### config.mk
export PLATFORM = ihp-sg13g2
export DESIGN_NAME = fifo_uart_tx_flat
export DESIGN_NICKNAME = d
export VERILOG_FILES = /design/src/rtl/fifo_uart_tx_if.sv /design/src/rtl/fifo_uart_tx.sv /design/src/flat_wrapper.sv
export SDC_FILE = /design/constraint.sdc
export NUM_CORES = 1
export LEC_CHECK = 0
export BUFFER_PORTS_ARGS = -buffer_cell sg13g2_buf_2
export CORE_AREA = 20 20 83 86
export DETAILED_ROUTE_END_ITERATION = 16
export DIE_AREA = 0 0 103 106
export GPL_TIMING_DRIVEN = 0
export PLACE_DENSITY = 0.71
export SLEW_MARGIN = 20
export SYNTH_ARGS = -nofsm -noshare
export SYNTH_HDL_FRONTEND = slang
export SYNTH_SLANG_ARGS = --single-unit
### constraint.sdc
create_clock -name clk -period 2.05 [get_ports clk]
set_input_delay 0.5125 -clock clk [delete_from_list [all_inputs] [get_ports clk]]
set_output_delay 0.5125 -clock clk [all_outputs]
set_load 0.02 [all_outputs]
### src/rtl/fifo_uart_tx_if.sv
// fifo_uart_tx_if: FIFO read-port bundle seen by the serial drain stage
interface fifo_uart_tx_if #(parameter int DATA_WIDTH = 8);
    logic                  fifo_empty;
    logic                  fifo_full;
    logic                  fifo_wr_en;
    logic                  fifo_rd_en;
    logic [DATA_WIDTH-1:0] fifo_data_out;
    modport master (input fifo_empty, fifo_full, fifo_wr_en, fifo_data_out, output fifo_rd_en);
    modport slave (output fifo_empty, fifo_full, fifo_wr_en, fifo_data_out, input fifo_rd_en);
endinterface

### src/rtl/fifo_uart_tx.sv
// fifo_uart_tx: pops FIFO words one at a time and sends each as a start/data(LSB first)/stop frame
module fifo_uart_tx #(
    parameter int DATA_WIDTH   = 8,
    parameter int CLKS_PER_BIT = 16
) (
    input  logic           clk,
    input  logic           rst,
    fifo_uart_tx_if.master fifo,
    output logic           tx,
    output logic           busy,
    output logic           frame_done
);
    localparam int BW = $clog2(CLKS_PER_BIT);
    localparam int IW = $clog2(DATA_WIDTH) + 1;
    localparam logic [BW-1:0] BAUD_MAX = BW'(CLKS_PER_BIT - 1);
    localparam logic [IW-1:0] LAST_BIT = IW'(DATA_WIDTH - 1);

    typedef enum logic [2:0] {IDLE, REQ, LOAD, START, DATA, STOP} state_t;

    state_t                state, state_n;
    logic [BW-1:0]         baud;
    logic [IW-1:0]         bit_idx;
    logic [DATA_WIDTH-1:0] shift;
    logic                  bit_end, rd_ok, timing;

    assign bit_end = baud == BAUD_MAX;
    // the FIFO drops a read in any cycle where it accepts a write
    assign rd_ok   = !fifo.fifo_empty && !(fifo.fifo_wr_en && !fifo.fifo_full);
    assign timing  = state == START || state == DATA || state == STOP;

    assign fifo.fifo_rd_en = state == REQ;
    assign busy            = state != IDLE;
    assign frame_done      = state == STOP && bit_end;
    assign tx              = state == START ? 1'b0 : state == DATA ? shift[0] : 1'b1;

    always_comb begin
        state_n = state;
        case (state)
            IDLE:    state_n = fifo.fifo_empty ? IDLE : REQ;
            REQ:     state_n = rd_ok ? LOAD : IDLE;
            LOAD:    state_n = START;
            START:   state_n = bit_end ? DATA : START;
            DATA:    state_n = bit_end && bit_idx == LAST_BIT ? STOP : DATA;
            STOP:    state_n = bit_end ? IDLE : STOP;
            default: state_n = IDLE;
        endcase
    end

    always_ff @(posedge clk) begin
        if (rst) begin
            state   <= IDLE;
            baud    <= '0;
            bit_idx <= '0;
            shift   <= '0;
        end else begin
            state   <= state_n;
            baud    <= timing && !bit_end ? baud + 1'b1 : '0;
            bit_idx <= state != DATA ? '0 : bit_end ? bit_idx + 1'b1 : bit_idx;
            shift   <= state == LOAD ? fifo.fifo_data_out : state == DATA && bit_end ? shift >> 1 : shift;
        end
    end
endmodule

### src/flat_wrapper.sv
// flat-port wrapper written by rule: the top's interface ports become plain ports
module fifo_uart_tx_flat 
#(
    parameter int DATA_WIDTH   = 8,
    parameter int CLKS_PER_BIT = 16
)
  (clk, rst, tx, busy, frame_done, fifo_fifo_empty, fifo_fifo_full, fifo_fifo_wr_en, fifo_fifo_data_out, fifo_fifo_rd_en);
  fifo_uart_tx_if #(.DATA_WIDTH(DATA_WIDTH)) fifo_i ();
  input  logic clk;
  input  logic rst;
  output logic tx;
  output logic busy;
  output logic frame_done;
  input wire logic [$bits(fifo_i.fifo_empty)-1:0] fifo_fifo_empty;
  input wire logic [$bits(fifo_i.fifo_full)-1:0] fifo_fifo_full;
  input wire logic [$bits(fifo_i.fifo_wr_en)-1:0] fifo_fifo_wr_en;
  input wire logic [$bits(fifo_i.fifo_data_out)-1:0] fifo_fifo_data_out;
  output wire logic [$bits(fifo_i.fifo_rd_en)-1:0] fifo_fifo_rd_en;
  assign fifo_i.fifo_empty = fifo_fifo_empty;
  assign fifo_i.fifo_full = fifo_fifo_full;
  assign fifo_i.fifo_wr_en = fifo_fifo_wr_en;
  assign fifo_i.fifo_data_out = fifo_fifo_data_out;
  assign fifo_fifo_rd_en = fifo_i.fifo_rd_en;
  fifo_uart_tx #(.DATA_WIDTH(DATA_WIDTH), .CLKS_PER_BIT(CLKS_PER_BIT)) u_core (.clk(clk), .rst(rst), .fifo(fifo_i), .tx(tx), .busy(busy), .frame_done(frame_done));
endmodule
==> flow_metrics.tcl, run 1 <==
set metrics [dict create \
    status "completed" \
    ir_drop_mv 2.34 \
    timing.setup.tns_ns 0 \
    tightest_slew_ns 0.276 \
    swShare_pct 14.1 \
    worstSetupEndpointType "output pin" \
    setup_viol 0 \
    ys_top_cells_by_area "dfrbpq_1 (52%), a221oi_1 (5.7%), nand2_1 (5.3%), a21oi_1 (4.1%), nor3_1 (4.1%)" \
    insertion_delay_ns 0.18 \
    cts_resized 0 \
    io_pins 17 \
    gp_congestion 0.502 \
    postCtsSetupRepairBufs 0 \
    cp-start-kind "flip-flop" \
    clk_pin_slew_ns 0.06 \
    rsz0062_at_grt "false" \
    dr_wl_metal4_um 7 \
    maxCapViolCount 0 \
    slew_viol_final 0 \
    drtAntennaViolNets 0 \
    final_hold_viol_count 0 \
    wire_per_inst_um 19.3 \
    hold_slack_ns 0.313 \
    drv_fanout 0 \
    min_path_type "reg -> reg" \
    crit_path_max_fanout 6 \
    grt_overflow 0 \
    powerDensity_nw_per_um2 312 \
    grt_pass1_vias 856 \
    initial_utilization_pct 47.1 \
    cts_buffers 5 \
    h-tree-depth 2 \
    ys_seq_elements 19 \
    slew_headroom_pct 89.0 \
    drive_gt1_share_pct 15.8 \
    p_sw_mw 0.0935 \
    finalCritPeriodShare_pct 75.0 \
    wl_mm 2.94 \
    die_w_um 103 \
    post_synth_inst_count 109 \
    gr-usage-all-layers_pct 4.09 \
    skew_ns 0.00540 \
    grt_antenna_before_repair 0 \
    wl_metal2_mm 1.64 \
    p_leak_nw 110 \
    root_buffer "buf_2" \
    cts_sinks 19 \
    core_um2 3770 \
    cts_tree "built" \
    yosysTopAreaCellShare_pct 52.4 \
    route.metal3.wl_mm 1.30 \
    first_pass_iters 4 \
    syn-cell-area_um2 1780 \
    num_rows 16 \
    crit_type "reg -> out" \
    cp.required_ns 1.54 \
    syn2layout_area_growth_pct 19.6 \
    port_buffers 16 \
    grt_max_degree 9 \
    p_clk_share_pct 18.7 \
    fmax_mhz 650 \
    place_hpwl_mm 2.30 \
    vias 803 \
    taps 0 \
    die_area_um2 10900 \
    via_per_inst 5.28 \
    yosys_warnings 1 \
    cp.arrival_ns 1.03 \
    postCtsHoldBufs 0 \
    cts_buffer_depth 2 \
    seq_power_share_pct 76.6 \
    grt_first_pass_wirelength_mm 4.78 \
    die_y_um 106 \
    avgSynthCellArea_um2 16.3 \
    drtIter0Drc 63 \
    fin_nets 166 \
    ys_types 24 \
    yosys.area.top_type "dfrbpq_1" \
    drc_errors 0 \
    power_frac_comb_pct 4.8 \
    fin_crit_ns 1.54 \
    p_int_mw 0.569 \
    yosysSeqAreaShare_pct 52.4 \
    insertedDiodeCount 0 \
]
## synth_stat cells, drive strengths merged
cell type	instances
a21oi	8
a221oi	7
a22oi	1
and2	4
and4	1
buf	4
dfrbpq	19
inv	8
mux2	1
nand2	13
nand2b	4
nand3	4
nand3b	2
nand4	1
nor2	10
nor2b	3
nor3	9
o21ai	3
tiehi	1
xnor2	4
xor2	2
## metrics by stage
stage	power (mW)	cells	worst slack, ns	cell area [um2]	utilization (%)
2_1_floorplan	0.533	127	0.843	1910	-
3_3_place_gp	0.545	143	0.736	2050	54.4
3_5_place_dp	0.547	146	0.716	2070	55.0
4_1_cts	0.668	152	0.489	2120	56.3
5_1_grt	0.684	152	0.401	2120	56.3
6_report	0.663	152	0.512	2120	56.3
## routing by layer
layer / vias up / part of all wire, % / GRT usage (%)
Metal1: 454 / - / -
Metal2: 345 / 56 / 10.7
Metal3: 4 / 44 / 6.35
Metal4: 0 / 0.24 / 0
Metal5: - / 0 / 0
## cell families after synthesis
family | count (synthesis) | share of synthesized area, %
multiplexers | 1 | 1.02
buffers and inverters | 12 | 4.19
AND/OR/NAND/NOR | 51 | 25.1
XOR/XNOR | 6 | 4.90
AO/OA/AOI/OAI | 19 | 11.9
flip-flops | 19 | 52.4
other | 1 | 0.409
## path summary, 6_finish.rpt
check                                     from                            to  slack, ns  depth (start not counted)
hold reg to reg   u_core.shift[2]$_SDFFE_PP0P_  u_core.shift[2]$_SDFFE_PP0P_       0.31                          2
hold / removal    u_core.shift[2]$_SDFFE_PP0P_  u_core.shift[2]$_SDFFE_PP0P_       0.31                          2
setup / recovery     u_core.baud[0]$_SDFF_PP0_                    frame_done       0.51                          4
setup reg to reg     u_core.baud[0]$_SDFF_PP0_  u_core.shift[6]$_SDFFE_PP0P_       0.79                          4
## power by group through the flow
stage	clock network, mW	registers [mW]	logic [mW]
floorplan	0	0.515	0.0179
detailed placement	0	0.515	0.0312
finish	0.124	0.507	0.0318
global route	0.142	0.506	0.0361
global placement	0	0.515	0.0298
CTS	0.130	0.507	0.0314
## registers in the layout, indices dropped and copies added (netlist names)
name	cells
u_core.state	3
u_core.shift	8
u_core.baud	4
u_core.bit_idx	4
## layout by cell type (no fill, tap or decap), types with 2 or more instances in the layout
master,Yosys,routed
inv_1,8,9
tiehi,1,19
nand3b_1,2,2
nand3_1,4,4
a221oi_1,7,7
xor2_1,2,2
nand2b_1,4,4
nor3_1,8,8
dfrbpq_1,19,19
o21ai_1,3,3
and2_1,4,4
buf_1,3,6
nor2_1,9,9
nor2b_1,3,3
a21oi_1,8,8
xnor2_1,4,4
nand2_1,13,13
buf_2,1,22
## critical path, cell delays in order (launching register included)
cell and delay [ns]:
dfrbpq_1 0.25, and4_1 0.23, nand2_1 0.15, nor2_1 0.09, buf_2 0.12
## cell type report
| type | count | area (um2) |
|---|---|---|
| timing repair buffer | 19 | 167 |
| tie | 19 | 138 |
| buffer | 4 | 30.8 |
| clock inverter | 1 | 5.44 |
| sequential | 19 | 931 |
| multi-input combinational | 77 | 764 |
| inverter | 8 | 43.5 |
| fill | 214 | 1650 |
| clock buffer | 5 | 45.4 |
Note: power is estimated with default switching activity, not from simulation.
==> inputs of run 2 (changes only) <==
ABC_AREA = 1   (was unset)
PLACE_DENSITY = 0.78   (was 0.71)
clock period = 1.4 ns   (was 2.05 ns; I/O delays follow)
==> flow_metrics.tcl, run 2 <==
set metrics [dict create \
    status "completed" \
    core_um2 3770 \
    first_pass_iters 4 \
    layout_common_cells "nand2_1 (28), nor2_1 (21), buf_2 (21)" \
    io_pins 17 \
    via_per_inst 4.98 \
    crit_chain "nand2_2, nor3_2, inv_1, nor2_1, buf_2" \
    wire_per_inst_um 17.3 \
    rr_endpoint "u_core.shift[3]$_SDFFE_PP0P_" \
    root_buffer "buf_2" \
    initial_utilization_pct 51.3 \
    cts_sinks 19 \
    regToRegSetupSlack_ns 0.18 \
    taps 0 \
    maxCapViolCount 0 \
    synthFlopType "dfrbpq_1" \
    cp_top_family "simple AND/OR/NAND/NOR gates" \
    fin_nets 197 \
    largest_registers "u_core.shift x8, u_core.baud x4, u_core.bit_idx x4" \
    insertion_delay_ns 0.20 \
    crit_cells 5 \
    grt_antenna_before_repair 0 \
    yosysMostFrequentCell "nand2_1" \
    place_hpwl_mm 2.54 \
    cts_buffer_depth 2 \
    port_buffers 15 \
    vias 911 \
    skew_ns 0.00989 \
    yosys.area.top_type "dfrbpq_1" \
    powerDensity_nw_per_um2 447 \
    tightest_slew_ns 0.221 \
    drc_errors 0 \
    gr-usage-all-layers_pct 4.52 \
    layout_commonest_cell "nand2_1" \
    die_y_um 106 \
    crit_type "reg -> out" \
    startpoint "u_core.baud[0]$_SDFF_PP0_" \
    crit_path_max_incr_delay_ns 0.21 \
    cp.required_ns 1.05 \
    insertedDiodeCount 0 \
    drv_fanout 0 \
    grt_overflow 0 \
    cp-endpoint "frame_done" \
    setup_viol 0 \
    ys_types 21 \
    p_leak_nw 99.7 \
    wl_mm 3.16 \
    h-tree-depth 2 \
    clk_pin_slew_ns 0.06 \
    worstReg2RegStart "u_core.state[1]$_SDFF_PP0_" \
    finalCritPeriodShare_pct 88.8 \
    yosys_warnings 1 \
    slew_headroom_pct 91.2 \
    die_w_um 103 \
    largest_register "u_core.shift" \
    largest_reg_flops 8 \
    crit_buf_inv 2 \
    crit_path_max_fanout 6 \
    gp_congestion 0.496 \
    final_hold_viol_count 0 \
    drtIter0Drc 62 \
    netlist_top_cells_count "nand2_1 (29), nor2_1 (21), dfrbpq_1 (19)" \
    yosysSeqAreaShare_pct 48.1 \
    drive_gt1_share_pct 16.9 \
    post_synth_inst_count 141 \
    die_area_um2 10900 \
    cts_tree "built" \
    cts_buffers 5 \
    worstSetupEndpointType "output pin" \
    syn-cell-area_um2 1940 \
    min_path_type "in -> reg" \
    drtAntennaViolNets 0 \
    slew_viol_final 0 \
    reg2regPathDepth 8 \
    num_rows 16 \
    fin_crit_ns 1.24 \
    ys_seq_elements 19 \
    cp-start-kind "flip-flop" \
    timing.setup.tns_ns 0 \
    syn2layout_area_growth_pct 17.7 \
    grt_first_pass_wirelength_mm 5.31 \
    fmax_mhz 804 \
    hold_slack_ns 0.274 \
    critPathSlowestCell "dfrbpq_1" \
    grt_max_degree 9 \
    rsz0062_at_grt "false" \
    ys_top_cells_by_area "dfrbpq_1 (48%), nand2_1 (11%), nor2_1 (7.9%), a21oi_1 (5.6%), inv_1 (5.1%)" \
    ir_drop_mv 3.45 \
    grt_pass1_vias 957 \
    yosysTopAreaCellShare_pct 48.1 \
    avgSynthCellArea_um2 13.7 \
    cp.arrival_ns 0.89 \
]
[run 2: power by group]
| group | total, mW | internal (mW) | switching [mW] |
|---|---|---|---|
| combinational | 0.0798 | 0.0343 | 0.0454 |
| sequential | 0.749 | 0.745 | 0.00330 |
| clock | 0.189 | 0.0731 | 0.116 |
| total | 1.02 | 0.853 | 0.165 |
[run 2: routing by layer]
metal   global-route usage [%]  routed length (um)  up-vias
Metal1                       -                   -      522
Metal2                    12.1                1800      372
Metal3                    6.55                1290       15
Metal4                   0.276                  67        2
Metal5                       0                   3        -
[run 2: repair_timing]
action,CTS,global route
pin swaps,1,0
gates resized for setup,0,1
hold buffers,0,0
setup endpoints to repair,1,1
setup buffers,1,0
hold endpoints to repair,0,0
[run 2: cells by family (layout without fill, tap and decap cells)]
kind of cell              after synthesis  in the layout  synth area share [%]
DFF                                    19             19                  48.1
xor gates and xnor gates                1              1                 0.750
and+or+nand+nor                        82             82                  35.1
buffers and inverters                  21             45                  7.12
AOI/OAI and AO/OA                      17             17                  8.62
other                                   1             19                 0.375
[run 2: area by class of cell]
cell class,count,area (um2)
Fill cell,223,1500
Sequential cell,19,931
Multi-Input combinational cell,100,864
Timing Repair Buffer,18,158
Tie cell,19,138
Inverter,18,98.0
Clock buffer,5,45.4
Buffer,3,39.9
Clock inverter,1,5.44
[run 2: worst min path at each step]
stage,from,to,slack (ns),cells after the start
after global placement,u_core.baud[0]$_SDFF_PP0_,u_core.baud[0]$_SDFF_PP0_,0.27,1
after global routing,rst,u_core.shift[1]$_SDFFE_PP0P_,0.26,2
after CTS,rst,u_core.shift[1]$_SDFFE_PP0P_,0.27,2
after floorplan,u_core.baud[0]$_SDFF_PP0_,u_core.baud[0]$_SDFF_PP0_,0.26,1
final,rst,u_core.shift[1]$_SDFFE_PP0P_,0.27,2
after detailed placement,u_core.baud[0]$_SDFF_PP0_,u_core.baud[0]$_SDFF_PP0_,0.28,1
[run 2: metrics by stage]
| stage | instance area, um2 | std cells | power, mW | util (%) | setup slack, ns |
|---|---|---|---|---|---|
| after detailed placement | 2220 | 176 | 0.840 | 58.8 | 0.173 |
| after global routing | 2280 | 183 | 1.06 | 60.4 | 0.0311 |
| after floorplan | 2070 | 159 | 0.815 | - | 0.320 |
| after CTS | 2280 | 183 | 1.02 | 60.3 | 0.108 |
| final | 2280 | 183 | 1.02 | 60.4 | 0.156 |
| after global placement | 2200 | 174 | 0.837 | 58.4 | 0.184 |
==> inputs of run 3 (changes only) <==
CORE_AREA = unset   (was 20 20 83 86)
CORE_ASPECT_RATIO = 0.8   (was unset)
CORE_MARGIN = 20   (was unset)
CORE_UTILIZATION = 30   (was unset)
DIE_AREA = unset   (was 0 0 103 106)
MAX_ROUTING_LAYER = Metal4   (was unset)
PLACE_DENSITY = 0.52   (was 0.78)
SLEW_MARGIN = unset   (was 20)
==> flow_metrics.tcl, run 3 (synthesis results as in run 2) <==
set metrics [dict create \
    p_int_mw 0.917 \
    grt_antenna_before_repair 0 \
    cp-start-kind "flip-flop" \
    layout_commonest_cell "nand2_1" \
    dr_wl_metal4_um 26 \
    maxCapViolCount 0 \
    p_sw_mw 0.170 \
    post-place-ws_ns 0.162 \
    crit_path_max_fanout 4 \
    seq_power_share_pct 69.2 \
    place_hpwl_mm 2.54 \
    die_area_um2 14500 \
    taps 0 \
    finalCritPeriodShare_pct 87.1 \
    largest_registers "u_core.shift x8, u_core.baud x4, u_core.bit_idx x4" \
    fmax_mhz 820 \
    final_core_util_pct 37.9 \
    cts_sinks 19 \
    vias 914 \
    reg2regPathDepth 8 \
    use_metal3_pct 5.20 \
    power_frac_comb_pct 7.3 \
    gr-usage-all-layers_pct 4.67 \
    grt_pass1_vias 1000 \
    multi_input_area_um2 860 \
    drc_errors 0 \
    dp_cells 176 \
    min_path_type "reg -> reg" \
    setup_viol 0 \
    status "completed" \
    slew_viol_final 0 \
    timing.setup.tns_ns 0 \
    wire_per_inst_um 17.1 \
    insertion_delay_ns 0.19 \
    metal4_usage_pct 0 \
    cts_tree "built" \
    crit_cells 6 \
    grtUsagemetal2_pct 8.58 \
    fin_ws_ns 0.180 \
    die_w_um 130 \
    cp.arrival_ns 0.87 \
    cts_buffers 5 \
    gp_congestion 0.613 \
    wl_mm 3.14 \
    tightest_slew_ns 0.239 \
    num_rows 18 \
    initial_utilization_pct 31.9 \
    grt_overflow 0 \
    route.metal3.wl_mm 1.38 \
    final_hold_viol_count 0 \
    hold_start "u_core.baud[0]$_SDFF_PP0_" \
    drive_gt1_share_pct 16.4 \
    holdPathStages 1 \
    stdcell_area_um2 2300 \
    fin_nets 197 \
    cts_buffer_depth 2 \
    drtAntennaViolNets 0 \
    crit_buf_inv 3 \
    crit_chain "inv_1, nand2_1, inv_1, nand2_1, nor2_1, buf_2" \
    gr-max-usage-layer "Metal2" \
    ir_drop_mv 6.41 \
    hold_slack_ns 0.284 \
    largest_register "u_core.shift" \
    port_buffers 15 \
    p_leak_nw 240 \
    clk_pin_slew_ns 0.04 \
    crit_path_max_incr_delay_ns 0.20 \
    first_pass_iters 3 \
    critPathSlowestCell "dfrbpq_1" \
    grt_max_degree 9 \
    placed_area_um2 2220 \
    cp.required_ns 1.05 \
    swShare_pct 15.6 \
    wl_metal2_mm 1.74 \
    largest_reg_flops 8 \
    grt_first_pass_wirelength_mm 5.35 \
    via_per_inst 4.99 \
    die_y_um 112 \
    crit_type "reg -> out" \
    startpoint "u_core.state[1]$_SDFF_PP0_" \
    fin_cells 183 \
    fillerInstances 401 \
    io_pins 17 \
    drv_fanout 0 \
    root_buffer "buf_4" \
    layout_common_cells "nand2_1 (29), nor2_1 (21), inv_1 (19), dfrbpq_1 (19), tiehi (19)" \
    worstReg2RegStart "u_core.state[1]$_SDFF_PP0_" \
    regArea_um2 931 \
    core_um2 6070 \
    rsz0062_at_grt "false" \
    insertedDiodeCount 0 \
    p_clk_share_pct 23.5 \
    drtIter0Drc 27 \
    cp_top_family "buffers and inverters" \
    worstSetupEndpointType "output pin" \
    finalPower_mw 1.09 \
    skew_ns 0.00300 \
    h-tree-depth 2 \
    fin_crit_ns 1.22 \
    slew_headroom_pct 90.5 \
    powerDensity_nw_per_um2 472 \
    syn2layout_area_growth_pct 18.9 \
]
## run 3: layer usage
layer / share of wire, % / vias up
Metal2: 55 / 382
Metal5: 0 / -
Metal1: - / 526
Metal4: 0.83 / 0
Metal3: 44 / 6
## run 3: repair_timing
action | 4_1_cts | 5_1_grt
resized for setup | 0 | 0
setup buffers | 1 | 0
hold buffers | 0 | 0
endpoints found under the hold margin | 0 | 0
endpoints found under the setup margin | 1 | 0
## run 3: final timing paths
| check | end | slack [ns] |
|---|---|---|
| max | frame_done | 0.18 |
| min reg2reg | u_core.baud[0]$_SDFF_PP0_ | 0.28 |
| max reg2reg | u_core.shift[1]$_SDFFE_PP0P_ | 0.20 |
| min | u_core.baud[0]$_SDFF_PP0_ | 0.28 |
## run 3: power by group through the flow
stage	clock, mW	sequential (mW)	combinational (mW)
after floorplan	0	0.760	0.0544
after global placement	0	0.761	0.0776
after detailed placement	0	0.761	0.0795
after CTS	0.268	0.752	0.0799
after global routing	0.292	0.751	0.0911
final	0.255	0.752	0.0797
## run 3: cell type report
| cell class | instances | area share (%) |
|---|---|---|
| clock inverter | 1 | 0.236 |
| inverter | 18 | 4.26 |
| timing repair buffer | 18 | 6.86 |
| clock buffer | 5 | 3.15 |
| buffer | 3 | 1.73 |
| multi-input combinational | 100 | 37.4 |
| sequential | 19 | 40.4 |
| tie | 19 | 5.99 |
